===== src/rtl/pwm_duty_ramp.sv =====
// Duty-cycle soft-start/soft-stop ramp feeding the PWM generator.
// Steps dutyCycle toward a commanded target every STEP_DIV cycles and strobes start on each update.
module pwm_duty_ramp #(
    parameter int WORD_LENGTH      = 8,
    parameter int WORD_LENGTH_FREQ = 2,
    parameter int STEP_DIV         = 1000,
    parameter int TIMER_W          = 10
) (
    input  logic                        clk,
    input  logic                        reset,
    input  logic                        go,
    input  logic                        abort,
    input  logic [WORD_LENGTH-1:0]      target_duty,
    input  logic [WORD_LENGTH_FREQ-1:0] freq_sel,
    input  logic [WORD_LENGTH-1:0]      step_size,
    output logic [WORD_LENGTH-1:0]      dutyCycle,
    output logic [WORD_LENGTH_FREQ-1:0] frequency,
    output logic                        start,
    output logic                        busy,
    output logic                        done
);

    localparam logic [TIMER_W-1:0] TMAX = TIMER_W'(STEP_DIV - 1);

    typedef enum logic [1:0] {IDLE, RAMP, HOLD} state_t;

    state_t                      state, state_n;
    logic [WORD_LENGTH-1:0]      tgt, tgt_n, step, step_n, duty_n, step_in, stepped;
    logic [WORD_LENGTH_FREQ-1:0] freq_n;
    logic [TIMER_W-1:0]          timer, timer_n, timer_inc;
    logic                        start_n, done_n, busy_n, wrap;
    logic [WORD_LENGTH:0]        up_sum, dn_lim;

    assign step_in   = (step_size == '0) ? WORD_LENGTH'(1) : step_size;
    assign wrap      = (timer == TMAX);
    assign timer_inc = wrap ? '0 : timer + TIMER_W'(1);

    // Saturating step computed one bit wider so neither direction can wrap past the target.
    assign up_sum = {1'b0, dutyCycle} + {1'b0, step};
    assign dn_lim = {1'b0, tgt} + {1'b0, step};

    always_comb begin
        stepped = tgt;
        if (dutyCycle < tgt) begin
            if (up_sum < {1'b0, tgt})
                stepped = up_sum[WORD_LENGTH-1:0];
        end else begin
            if ({1'b0, dutyCycle} > dn_lim)
                stepped = dutyCycle - step;
        end
    end

    always_comb begin
        state_n = state;
        duty_n  = dutyCycle;
        freq_n  = frequency;
        tgt_n   = tgt;
        step_n  = step;
        timer_n = timer;
        start_n = 1'b0;
        done_n  = 1'b0;
        busy_n  = busy;
        if (abort) begin
            state_n = IDLE;
            duty_n  = '0;
            timer_n = '0;
            busy_n  = 1'b0;
            start_n = (dutyCycle != '0);
        end else if (go) begin
            tgt_n   = target_duty;
            step_n  = step_in;
            freq_n  = freq_sel;
            start_n = 1'b1;
            // A retarget mid-ramp keeps the step cadence instead of restarting it.
            timer_n = (state == RAMP) ? timer_inc : '0;
            if (target_duty == dutyCycle) begin
                state_n = HOLD;
                done_n  = 1'b1;
                busy_n  = 1'b0;
            end else begin
                state_n = RAMP;
                busy_n  = 1'b1;
            end
        end else if (state == RAMP) begin
            timer_n = timer_inc;
            if (wrap) begin
                duty_n  = stepped;
                start_n = 1'b1;
                if (stepped == tgt) begin
                    state_n = HOLD;
                    done_n  = 1'b1;
                    busy_n  = 1'b0;
                end
            end
        end
    end

    always_ff @(posedge clk or negedge reset) begin
        if (!reset) begin
            state     <= IDLE;
            dutyCycle <= '0;
            frequency <= '0;
            tgt       <= '0;
            step      <= '0;
            timer     <= '0;
            start     <= 1'b0;
            done      <= 1'b0;
            busy      <= 1'b0;
        end else begin
            state     <= state_n;
            dutyCycle <= duty_n;
            frequency <= freq_n;
            tgt       <= tgt_n;
            step      <= step_n;
            timer     <= timer_n;
            start     <= start_n;
            done      <= done_n;
            busy      <= busy_n;
        end
    end

endmodule


===== config.mk =====
export PLATFORM = ihp-sg13g2
export DESIGN_NAME = pwm_duty_ramp
export DESIGN_NICKNAME = d
export VERILOG_FILES = /design/src/rtl/pwm_duty_ramp.sv
export SDC_FILE = /design/constraint.sdc
export NUM_CORES = 1
export LEC_CHECK = 0
export BUFFER_PORTS_ARGS = -buffer_cell sg13g2_buf_2
export CORE_MARGIN = 20
export CORE_UTILIZATION = 60
export DETAILED_ROUTE_END_ITERATION = 6
export GPL_ROUTABILITY_DRIVEN = 0
export PLACE_DENSITY_LB_ADDON = 0.15
export SETUP_SLACK_MARGIN = 0.1
export SLEW_MARGIN = 20
export SYNTH_ARGS = -nofsm -noshare
export SYNTH_HDL_FRONTEND = slang
export SYNTH_SLANG_ARGS = --single-unit

===== constraint.sdc =====
create_clock -name clk -period 2.35 [get_ports clk]
set_input_delay 0.235 -clock clk [delete_from_list [all_inputs] [get_ports clk]]
set_output_delay 0.235 -clock clk [all_outputs]
set_load 0.02 [all_outputs]

==> summary.txt, run 1 <==
Timing
  • Max Freq: 425 MHz
  • Final hold violation count: 0
  • Fin worst setup slack: -0.00363 ns
  • Worst slew margin relative to its limit: 0.762
  • Fin crit share: 1.00
  • Pins over their fanout limit: 0
  • Setup repair after global routing missed its margin: yes
  • Final setup violation count: 1
  • Number of slew-limit violations in the final report: 0
  • Post-Route Skew: about 0.013 ns
  • Slew of the pin with the lowest slew margin: 0.598 ns
  • Minimum clock period: approximately 2.4 ns

Placed design
  • Placed wire-length estimate: 12400 um
  • Quantity of I/O buffers inserted on ports: 34
  • Post-Place Worst Slack: -0.0281 ns
  • Placed cell areas: between 0.007 and 0.008 sq mm

Yosys
  • Synth area leaders: dfrbpq_1 28%, o21ai_1 7.5%, nor2_1 6.0%
  • Yosys reg bits: 40
  • Count of warnings emitted by yosys: 1
  • Share of the synthesized area in the top cell type: 0.280
  • Number of distinct library cell variants in the gate-level netlist after synthesis: 32
  • Seq/Total Area, Yosys: 0.280
  • Post-synthesis area per instance: roughly 13 sq um
  • Main flop type after synthesis: dfrbpq_1
  • Net Count, Synth: about 570
  • Ranking of synthesized cells by instance count: 58 x nor2_1, 58 x o21ai_1, 47 x nand2_1
  • Cell accounting for the most synthesized area: dfrbpq_1
  • Cells after synthesis: between 500 and 600
  • Mapped Area: about 0.0070 sq mm

Floorplanning
  • Tapcells inserted: 0
  • Placeable core region: roughly 0.011 sq mm
  • Starting Density: 0.638
  • Total die area: around 0.022 sq mm
  • Boundary Pins: 35
  • X dimension of the die: roughly 150 um
  • Number of rows in the core area: 27
  • Overall die height: 148 um

Flow run
  • Reported max-cap violation count: 0

Route
  • Avg Vias per Cell: ~6.6
  • Antenna-violating nets left: 0
  • Initial DRT Pass Iterations: 5
  • WL final: approximately 16000 um
  • Routed via count: ~4300
  • DRC violation count after routing: 0
  • DR WL/cell: roughly 25 um
  • Number of violations reported at the end of detailed-routing iteration 0: 378

Critical path
  • Signal arrival time at the worst endpoint: ~2.5 ns
  • Worst setup SP type: flip-flop
  • Critical Path End Type: flip-flop
  • Required time of the critical path: roughly 2.5 ns
  • Crit Path Category: reg -> reg
  • Crit path max fanout: 6

Finish
  • Number of nets in the layout: between 600 and 700
  • Proportion of layout cells with a drive suffix above 1: 0.143
  • Signed area change from the synthesized netlist to the final layout: 12.8%
  • Ant diodes: 0
  • Post-Layout Inst Area: 0.00790 sq mm

CTS
  • Root buffer cell: buf_4
  • Hold bufs inserted after CTS: 0
  • CTS H-tree depth: 3
  • Number of clock buffers inserted by TritonCTS: 9
  • Num Clock Sinks: 40
  • Bufs on Longest Clock Path: 2
  • Clock latency on the worst-skew pair: between 0.2 and 0.25 ns
  • Reg clk slew, reported paths: 0.05 ns
  • TritonCTS clock tree: done

Pwr
  • Leakage: between 200 and 250 nW
  • Fraction of power consumed by combinational cells: 0.352
  • Switch Pwr: 0.000604 W
  • Share of total power consumed by net switching: 0.296
  • Flop pwr share: 0.500
  • Max rail drop VDD: 4.01 mV
  • Power per standard cell area: 258 mW/mm^2
  • Power, Total: 0.00204 W
  • Internal Power: 0.00143 W
  • Fraction of power consumed by the clock network: 0.147

Hold path
  • Worst hold-check path type: in -> reg

GRT
  • Maximum number of pins on one net before global-route repair: 9
  • Global-route total usage across every layer: 0.0995
  • Number of global-route vias before repair: between 3000 and 4000
  • Remaining Overflow, GRT: 0
  • Global-route wire length before repair: roughly 25000 um
  • Initial antenna violation count: 0

Status
  • Violations in the final reports: negative setup slack
  • Status: complete, but fails checks
==> kinds of logic after synthesis <==
family	Yosys count	share of synthesized area
AOI/OAI and AO/OA	146	0.221
xor gates and xnor gates	40	0.0829
buffers and inverters	66	0.0826
DFF	40	0.280
muxes	12	0.0311
and+or+nand+nor	241	0.303
==> area by class of cell <==
type,count,area [sq um]
multi-input cells,439,4520
fillers,571,3070
flip-flops and latches,40,1980
repair buffers,133,1160
clock buffers,9,131
inverters,21,116
==> per-layer routing <==
| metal | vias up | routed length, um | track usage | part of all wire |
|---|---|---|---|---|
| Metal1 | 2128 | - | - | - |
| Metal2 | 1924 | 8040 | 0.256 | 0.50 |
| Metal3 | 206 | 6890 | 0.152 | 0.43 |
| Metal4 | 7 | 981 | 0.00277 | 0.061 |
| Metal5 | - | 47 | 0 | 0.0029 |
==> power groups by stage <==
stage	Combinational [W]	Sequential [W]	Clock (W)
floorplan	0.000502	0.000997	0
global placement	0.000600	0.00102	0
detailed placement	0.000615	0.00103	0
CTS	0.000679	0.00102	0.000307
global route	0.000781	0.00103	0.000336
finish	0.000718	0.00102	0.000301
==> sequential cells by signal (all words and copies together), names as in the netlist <==
name,count
step,8
frequency,2
tgt,8
start,1
state,2
dutyCycle,8
timer,10
done,1
==> layout by cell type (no fill, tap or decap), drive strengths merged, types with 12 or more instances in the layout <==
| cell | n |
|---|---|
| and2 | 15 |
| a221oi | 21 |
| nand3 | 17 |
| buf | 142 |
| xor2 | 23 |
| nor3 | 24 |
| inv | 21 |
| mux2 | 12 |
| a21o | 23 |
| dfrbpq | 40 |
| a22oi | 13 |
| nor2 | 60 |
| nor2b | 16 |
| a21oi | 31 |
| nand2 | 47 |
| o21ai | 58 |
| xnor2 | 17 |
| or2 | 14 |
| nand2b | 12 |
==> metrics by stage <==
step / hold slack, ns / cells / utilization / TNS [ns]
4_1_cts: 0.164 / 629 / 0.708 / 0
3_5_place_dp: 0.310 / 601 / 0.672 / -0.0413
2_1_floorplan: 0.293 / 545 / - / 0
6_report: 0.176 / 642 / 0.720 / -0.00363
3_3_place_gp: 0.308 / 601 / 0.672 / 0
5_1_grt: 0.152 / 642 / 0.720 / -0.371
==> critical path, stage by stage (launching register included) <==
cell	delay, ns
dfrbpq_2	0.21
a21o_1	0.14
a221oi_1	0.26
nor2_1	0.11
xnor2_1	0.12
buf_2	0.12
nor2_1	0.08
a21oi_2	0.05
a221oi_1	0.16
a221oi_1	0.13
buf_2	0.12
buf_8	0.08
or2_1	0.13
a22oi_1	0.09
nand4_1	0.14
buf_2	0.12
mux2_1	0.13
nor2_2	0.05
==> worst paths after layout <==
check	from	cells after the start	slack, ns	to
max	step[1]	17	-0.004	done
min	target_duty[7]	3	0.18	tgt[7]
max reg2reg	step[1]	17	-0.004	done
min reg2reg	frequency[0]	1	0.32	frequency[0]
max in group asynchronous	reset	3	1.53	tgt[7]
min in group asynchronous	reset	1	0.26	timer[9]
==> what timing repair did <==
item	in CTS	in global routing
setup buffers	19	13
gates resized for setup	26	13
pin swaps	21	24
cloned	0	0
endpoints found under the setup margin	8	11
(Power assumes the default switching activity.)
==> inputs of run 2 (changes only) <==
--- a/config.mk
+++ b/config.mk
@@ -5,10 +5,10 @@
 export SDC_FILE = /design/constraint.sdc
 export NUM_CORES = 1
 export LEC_CHECK = 0
-export BUFFER_PORTS_ARGS = -buffer_cell sg13g2_buf_2
 export CORE_MARGIN = 20
 export CORE_UTILIZATION = 60
 export DETAILED_ROUTE_END_ITERATION = 6
+export DONT_BUFFER_PORTS = 1
 export GPL_ROUTABILITY_DRIVEN = 0
 export PLACE_DENSITY_LB_ADDON = 0.15
 export SETUP_SLACK_MARGIN = 0.1
==> summary.txt, run 2 (synthesis results as in run 1) <==
Critical path
  • Crit path max fanout: 5 (was 6)
  • Reg-to-reg startpoint: dutyCycle[2] (was step[1])
  • Critical register-to-register path endpoint: dutyCycle[7] (was done)
  • Required time of the critical path: 2.44 ns (was 2.46 ns)
  • Critical Path End Type: flip-flop (unchanged)
  • Crit Path Category: reg -> reg (unchanged)
  • Worst setup SP type: flip-flop (unchanged)
  • Reg-to-reg slack, setup: -0.1 ns (was -0.004 ns)
  • Register-to-Register Path Depth: 27 (was 17)
  • Signal arrival time at the worst endpoint: 2.54 ns (was 2.46 ns)

GRT
  • Initial antenna violation count: 0 (unchanged)
  • Number of global-route vias before repair: 3977 (was 3932)
  • Global-route wire length before repair: 25500 um (was 25100 um)
  • Maximum number of pins on one net before global-route repair: 41 (was 9)
  • Remaining Overflow, GRT: 0 (unchanged)
  • Global-route total usage across every layer: 0.102 (was 0.0995)

Route
  • Avg Vias per Cell: 6.73 (was 6.64)
  • DR WL/cell: 25.6 um (was 24.9 um)
  • DRC violation count after routing: 0 (unchanged)
  • Antenna-violating nets left: 0 (unchanged)
  • Initial DRT Pass Iterations: 4 (was 5)
  • Number of violations reported at the end of detailed-routing iteration 0: 400 (was 378)
  • WL final: 16600 um (was 16000 um)
  • Routed via count: 4364 (was 4265)

CTS
  • Root buffer cell: buf_4 (unchanged)
  • Reg clk slew, reported paths: 0.04 ns (was 0.05 ns)
  • Clock latency on the worst-skew pair: 0.23 ns (was 0.24 ns)
  • Num Clock Sinks: 40 (unchanged)
  • Number of clock buffers inserted by TritonCTS: 9 (unchanged)
  • CTS H-tree depth: 3 (unchanged)
  • Hold bufs inserted after CTS: 0 (unchanged)
  • TritonCTS clock tree: done (unchanged)
  • Bufs on Longest Clock Path: 2 (unchanged)

Pwr
  • Leakage: 237 nW (was 231 nW)
  • Power, Total: 0.00197 W (was 0.00204 W)
  • Power per standard cell area: 252 mW/mm^2 (was 258 mW/mm^2)
  • Max rail drop VDD: 3.79 mV (was 4.01 mV)

Timing
  • Smallest hold slack: 0.0594 ns (was 0.176 ns)
  • Setup repair after global routing missed its margin: yes (unchanged)
  • Post-Route Skew: 0.0115 ns (was 0.0130 ns)
  • Fin worst setup slack: -0.0962 ns (was -0.00363 ns)
  • Accumulated negative setup slack: -0.396 ns (was -0.00363 ns)
  • Slew of the pin with the lowest slew margin: 0.415 ns (was 0.598 ns)
  • Number of slew-limit violations in the final report: 0 (unchanged)
  • Pins over their fanout limit: 0 (unchanged)
  • Final hold violation count: 0 (unchanged)
  • Final setup violation count: 7 (was 1)
  • Max Freq: 409 MHz (was 425 MHz)
  • Minimum clock period: 2.45 ns (was 2.35 ns)
  • Fin crit share: 1.04 (was 1.00)
  • Worst slew margin relative to its limit: 0.834 (was 0.762)

Finish
  • Signed area change from the synthesized netlist to the final layout: 11.8% (was 12.8%)
  • Final Non-Filler Cells: 648 (was 642)
  • Number of nets in the layout: 672 (was 666)
  • Number of flip-flops under the largest register name: 10 (unchanged)
  • Ant diodes: 0 (unchanged)
  • Total of fill cells in the finished design: 528 (was 571)
  • Most frequent standard cell in the layout excluding fill and tap cells: buf_1 (unchanged)
  • Register containing the most flip-flops in the final layout: timer (unchanged)
  • Most frequent cells in the layout: 118 x buf_1, 58 x o21ai_1, 57 x nor2_1, 47 x nand2_1, 30 x dfrbpq_1 (was 79 x buf_1, 58 x o21ai_1, 56 x nor2_1, 47 x buf_2, 45 x nand2_1)
  • Proportion of layout cells with a drive suffix above 1: 0.0833 (was 0.143)

Hold path
  • Source of the worst hold timing path: abort (was target_duty[7])
  • Number of cells on the worst hold path: 1 (was 3)
  • Worst hold-check path type: in -> reg (unchanged)
  • Worst hold path endpoint: timer[0] (was tgt[7])

Floorplanning
  • Boundary Pins: 35 (unchanged)
  • Overall die height: 148 um (unchanged)
  • Total die area: 0.0219 sq mm (unchanged)
  • Tapcells inserted: 0 (unchanged)
  • Number of rows in the core area: 27 (unchanged)
  • Placeable core region: 0.0110 sq mm (unchanged)
  • Starting Density: 0.638 (unchanged)
  • X dimension of the die: 148 um (unchanged)

Placed design
  • Quantity of I/O buffers inserted on ports: 0 (was 34)
  • Number of cells in the design after placement: 580 (was 601)
  • Placed wire-length estimate: 12100 um (was 12400 um)

Status
  • Violations in the final reports: negative setup slack (unchanged)
  • Status: complete, but fails checks (unchanged)

Flow run
  • Reported max-cap violation count: 0 (unchanged)
==> run 2: cell count changes in the layout (fill, tap and decap cells not counted), moves of 2 or more <==
cell	delta
buf_2	-30
nand2_1	+2
dfrbpq_2	-2
nand2_2	-2
dfrbpq_1	+2
buf_8	-4
buf_1	+39
==> run 2: cell type report <==
| cell class | instances | area, sq um | share of cell area |
|---|---|---|---|
| timing repair buffer | 139 | 1090 | 0.139 |
| sequential | 40 | 1980 | 0.252 |
| inverter | 21 | 120 | 0.0153 |
| multi-input combinational | 439 | 4520 | 0.577 |
| clock buffer | 9 | 131 | 0.0167 |
==> run 2: how the worst max path moves through the flow <==
stage                       from      endpoint  cells after the start
floorplan           dutyCycle[0]          done                     15
global placement    dutyCycle[3]          done                     14
detailed placement  dutyCycle[3]          done                     14
CTS                      step[1]  dutyCycle[7]                     25
global route             step[1]  dutyCycle[7]                     25
finish              dutyCycle[2]  dutyCycle[7]                     27
==> run 2: power by group <==
group          switching, W  internal, W  total, W
clock network      0.000153     0.000140  0.000294
logic              0.000379     0.000277  0.000656
registers         0.0000504     0.000974   0.00102
==> run 2: worst max-delay path, cell delays in order (launching register included) <==
cell and delay [ns]:
dfrbpq_2 0.22, buf_8 0.09, inv_4 0.02, a221oi_1 0.14
a221oi_1 0.11, buf_2 0.12, a21o_1 0.11, nand4_1 0.05
buf_2 0.09, buf_1 0.07, buf_1 0.07, buf_1 0.06
buf_1 0.06, buf_1 0.07, buf_1 0.09, buf_2 0.09
buf_1 0.06, buf_1 0.07, buf_1 0.07, buf_1 0.06
buf_1 0.06, buf_1 0.06, buf_1 0.06, buf_1 0.06
nand4_1 0.10, o21ai_1 0.06, a22oi_1 0.09, o21ai_1 0.10
==> run 2: metal layers <==
| layer | share of wire | wire [um] | vias up | global-route usage |
|---|---|---|---|---|
| Metal1 | - | - | 2142 | - |
| Metal2 | 0.50 | 8350 | 1997 | 0.268 |
| Metal3 | 0.42 | 6910 | 223 | 0.148 |
| Metal4 | 0.079 | 1310 | 2 | 0.00703 |
| Metal5 | 0 | 0 | - | 0 |
==> run 2: stage by stage <==
step | area [sq um] | utilization | setup slack (ns)
floorplan | 7010 | - | 0.111
global placement | 7140 | 0.651 | -0.0300
detailed placement | 7140 | 0.651 | -0.0928
CTS | 7690 | 0.701 | 0.0665
global route | 7830 | 0.714 | -0.278
finish | 7830 | 0.714 | -0.0962
==> run 2: repair_timing <==
item | in CTS | in global routing
gates resized for setup | 22 | 10
setup buffers | 46 | 13
pin swaps | 19 | 10
hold endpoints to repair | 0 | 0
endpoints found under the setup margin | 7 | 11
==> inputs of run 3 (changes only) <==
==> constraint.sdc (replaced) <==
create_clock -name clk -period 2.7 [get_ports clk]
set_input_delay 0.27 -clock clk [delete_from_list [all_inputs] [get_ports clk]]
set_output_delay 0.27 -clock clk [all_outputs]
set_load 0.02 [all_outputs]
==> summary.txt, run 3 (synthesis results as in run 1) <==
Status
  • Status: completed (was complete, but fails checks)

Timing
  • Final hold violation count: 0 (unchanged)
  • Number of slew-limit violations in the final report: 0 (unchanged)
  • Pins over their fanout limit: 0 (unchanged)
  • Fin worst setup slack: 0.206 ns (was -0.0962 ns)
  • Post-Route Skew: 0.00950 ns (was 0.0115 ns)
  • Minimum clock period: 2.49 ns (was 2.45 ns)
  • Final setup violation count: 0 (was 7)
  • Setup repair after global routing missed its margin: yes (unchanged)
  • Fin crit share: 0.924 (was 1.04)
  • Accumulated negative setup slack: 0 ns (was -0.396 ns)
  • Worst slew margin relative to its limit: 0.858 (was 0.834)
  • Slew of the pin with the lowest slew margin: 0.356 ns (was 0.415 ns)
  • Max Freq: 401 MHz (was 409 MHz)

Placed design
  • Post-Place Worst Slack: 0.225 ns (was -0.0928 ns)
  • Quantity of I/O buffers inserted on ports: 0 (unchanged)
  • Placed wire-length estimate: 12000 um (was 12100 um)
  • Number of cells in the design after placement: 544 (was 580)

GRT
  • Initial antenna violation count: 0 (unchanged)
  • Global-route total usage across every layer: 0.0935 (was 0.102)
  • Maximum number of pins on one net before global-route repair: 41 (unchanged)
  • Number of global-route vias before repair: 3670 (was 3977)
  • Remaining Overflow, GRT: 0 (unchanged)
  • Global-route wire length before repair: 23300 um (was 25500 um)

Critical path
  • Highest cell delay on the worst timing path: 0.29 ns (was 0.22 ns)
  • Register-to-Register Path Depth: 14 (was 27)
  • Critical Path End Type: flip-flop (unchanged)
  • Crit-path leading delay family: compound AO/OA/AOI/OAI gates (was buffers and inverters)
  • Reg-to-reg startpoint: step[0] (was dutyCycle[2])
  • Critical register-to-register path endpoint: done (was dutyCycle[7])
  • Worst path cell trace: a21o_1 -> a221oi_1 -> or3_1 -> and4_1 -> nor3_1 -> o21ai_1 -> nand3_1 -> a221oi_1 -> buf_1 -> a22oi_1 -> mux2_1 -> nand4_1 -> mux2_1 -> nor2_2
  • Required time of the critical path: 2.81 ns (was 2.44 ns)
  • Critical path's slowest cell: a221oi_1 (was dfrbpq_2)
  • Reg-to-reg slack, setup: 0.21 ns (was -0.1 ns)
  • Crit Path Category: reg -> reg (unchanged)
  • Total buffers and inverters traversed by the critical path: 1 (was 19)
  • Signal arrival time at the worst endpoint: 2.61 ns (was 2.54 ns)
  • Worst setup SP type: flip-flop (unchanged)
  • Crit path max fanout: 7 (was 5)

CTS
  • Clock latency on the worst-skew pair: 0.23 ns (about the same)
  • Root buffer cell: buf_4 (unchanged)
  • Reg clk slew, reported paths: 0.04 ns (about the same)
  • Bufs on Longest Clock Path: 2 (unchanged)
  • TritonCTS clock tree: done (unchanged)
  • CTS H-tree depth: 3 (unchanged)
  • Num Clock Sinks: 40 (unchanged)
  • Hold bufs inserted after CTS: 0 (unchanged)
  • Number of clock buffers inserted by TritonCTS: 9 (unchanged)

Floorplanning
  • Total die area: 0.0219 sq mm (unchanged)
  • X dimension of the die: 148 um (unchanged)
  • Overall die height: 148 um (unchanged)
  • Tapcells inserted: 0 (unchanged)
  • Boundary Pins: 35 (unchanged)
  • Placeable core region: 0.0110 sq mm (unchanged)
  • Number of rows in the core area: 27 (unchanged)
  • Starting Density: 0.638 (unchanged)

Finish
  • Final core utilization: 0.643 (was 0.714)
  • Number of nets in the layout: 583 (was 672)
  • Ant diodes: 0 (unchanged)
  • Signed area change from the synthesized netlist to the final layout: 0.751% (was 11.8%)
  • Register containing the most flip-flops in the final layout: timer (unchanged)
  • Number of flip-flops under the largest register name: 10 (unchanged)
  • Most frequent cells in the layout: 58 x nor2_1, 58 x o21ai_1, 47 x nand2_1, 43 x buf_1, 35 x dfrbpq_1 (was 118 x buf_1, 58 x o21ai_1, 57 x nor2_1, 47 x nand2_1, 30 x dfrbpq_1)
  • Proportion of layout cells with a drive suffix above 1: 0.0465 (was 0.0833)
  • Final Non-Filler Cells: 559 (was 648)

Route
  • DR WL/cell: 27.0 um (was 25.6 um)
  • DRC violation count after routing: 0 (unchanged)
  • Antenna-violating nets left: 0 (unchanged)
  • Initial DRT Pass Iterations: 5 (was 4)
  • WL final: 15100 um (was 16600 um)
  • Number of violations reported at the end of detailed-routing iteration 0: 355 (was 400)
  • Avg Vias per Cell: 7.12 (was 6.73)
  • Routed via count: 3981 (was 4364)

Hold path
  • Source of the worst hold timing path: abort (unchanged)
  • Number of cells on the worst hold path: 1 (unchanged)
  • Worst hold path endpoint: timer[0] (unchanged)
  • Worst hold-check path type: in -> reg (unchanged)

Pwr
  • Power, Total: 0.00166 W (was 0.00197 W)
  • Power per standard cell area: 235 mW/mm^2 (was 252 mW/mm^2)
  • Max rail drop VDD: 5.33 mV (was 3.79 mV)
  • Leakage: 268 nW (was 237 nW)

Flow run
  • Reported max-cap violation count: 0 (unchanged)
[run 3: cell types whose count changed in the layout (fill, tap and decap cells not counted), moves of 3 or more]
cell | previous run | this run
dfrbpq_1 | 30 | 35
buf_2 | 17 | 7
dfrbpq_2 | 10 | 5
buf_1 | 118 | 43
a21oi_1 | 28 | 31
a21oi_2 | 3 | 0
[run 3: stage by stage]
step	area, sq um	hold slack, ns
after floorplan	7010	0.293
after global placement	6860	0.308
after detailed placement	6860	0.313
after CTS	6990	0.0832
after global routing	7060	0.0674
final	7060	0.0897
[run 3: final cells by class]
cell class | instances | area (sq um)
inverter | 21 | 114
multi-input combinational | 439 | 4470
sequential | 40 | 1970
timing repair buffer | 50 | 376
clock buffer | 9 | 131
fill | 607 | 3920
[run 3: what timing repair did]
item,4_1_cts,5_1_grt
setup buffers,0,6
gates resized for setup,0,12
endpoints found under the setup margin,0,6
[run 3: worst max path at each step]
| stage | startpoint | endpoint | depth (start not counted) |
|---|---|---|---|
| 6_report | step[0] | done | 14 |
| 4_1_cts | step[1] | done | 15 |
| 5_1_grt | step[1] | done | 16 |
| 3_5_place_dp | step[1] | done | 13 |
| 3_3_place_gp | step[1] | dutyCycle[1] | 12 |
| 2_1_floorplan | dutyCycle[0] | done | 15 |
[run 3: worst reg2reg max path: stages, from the launching register on]
cell and delay (ns):
dfrbpq_1 0.23, a21o_1 0.18, a221oi_1 0.29, or3_1 0.16
and4_1 0.23, nor3_1 0.07, o21ai_1 0.10, nand3_1 0.10
a221oi_1 0.23, buf_1 0.12, a22oi_1 0.11, mux2_1 0.16
nand4_1 0.18, mux2_1 0.17, nor2_2 0.04
[run 3: metal layers]
layer   up-vias  routed length (um)  track usage
Metal1     1968                   -            -
Metal2     1827                7510        0.236
Metal3      184                6610        0.146
Metal4        2                 984      0.00341
Metal5        -                   8            0
[run 3: power by group]
part	internal, W	switching [W]
Clock	0.000122	0.000142
Sequential	0.000845	0.0000418
Combinational	0.000206	0.000302
Total	0.00117	0.000486
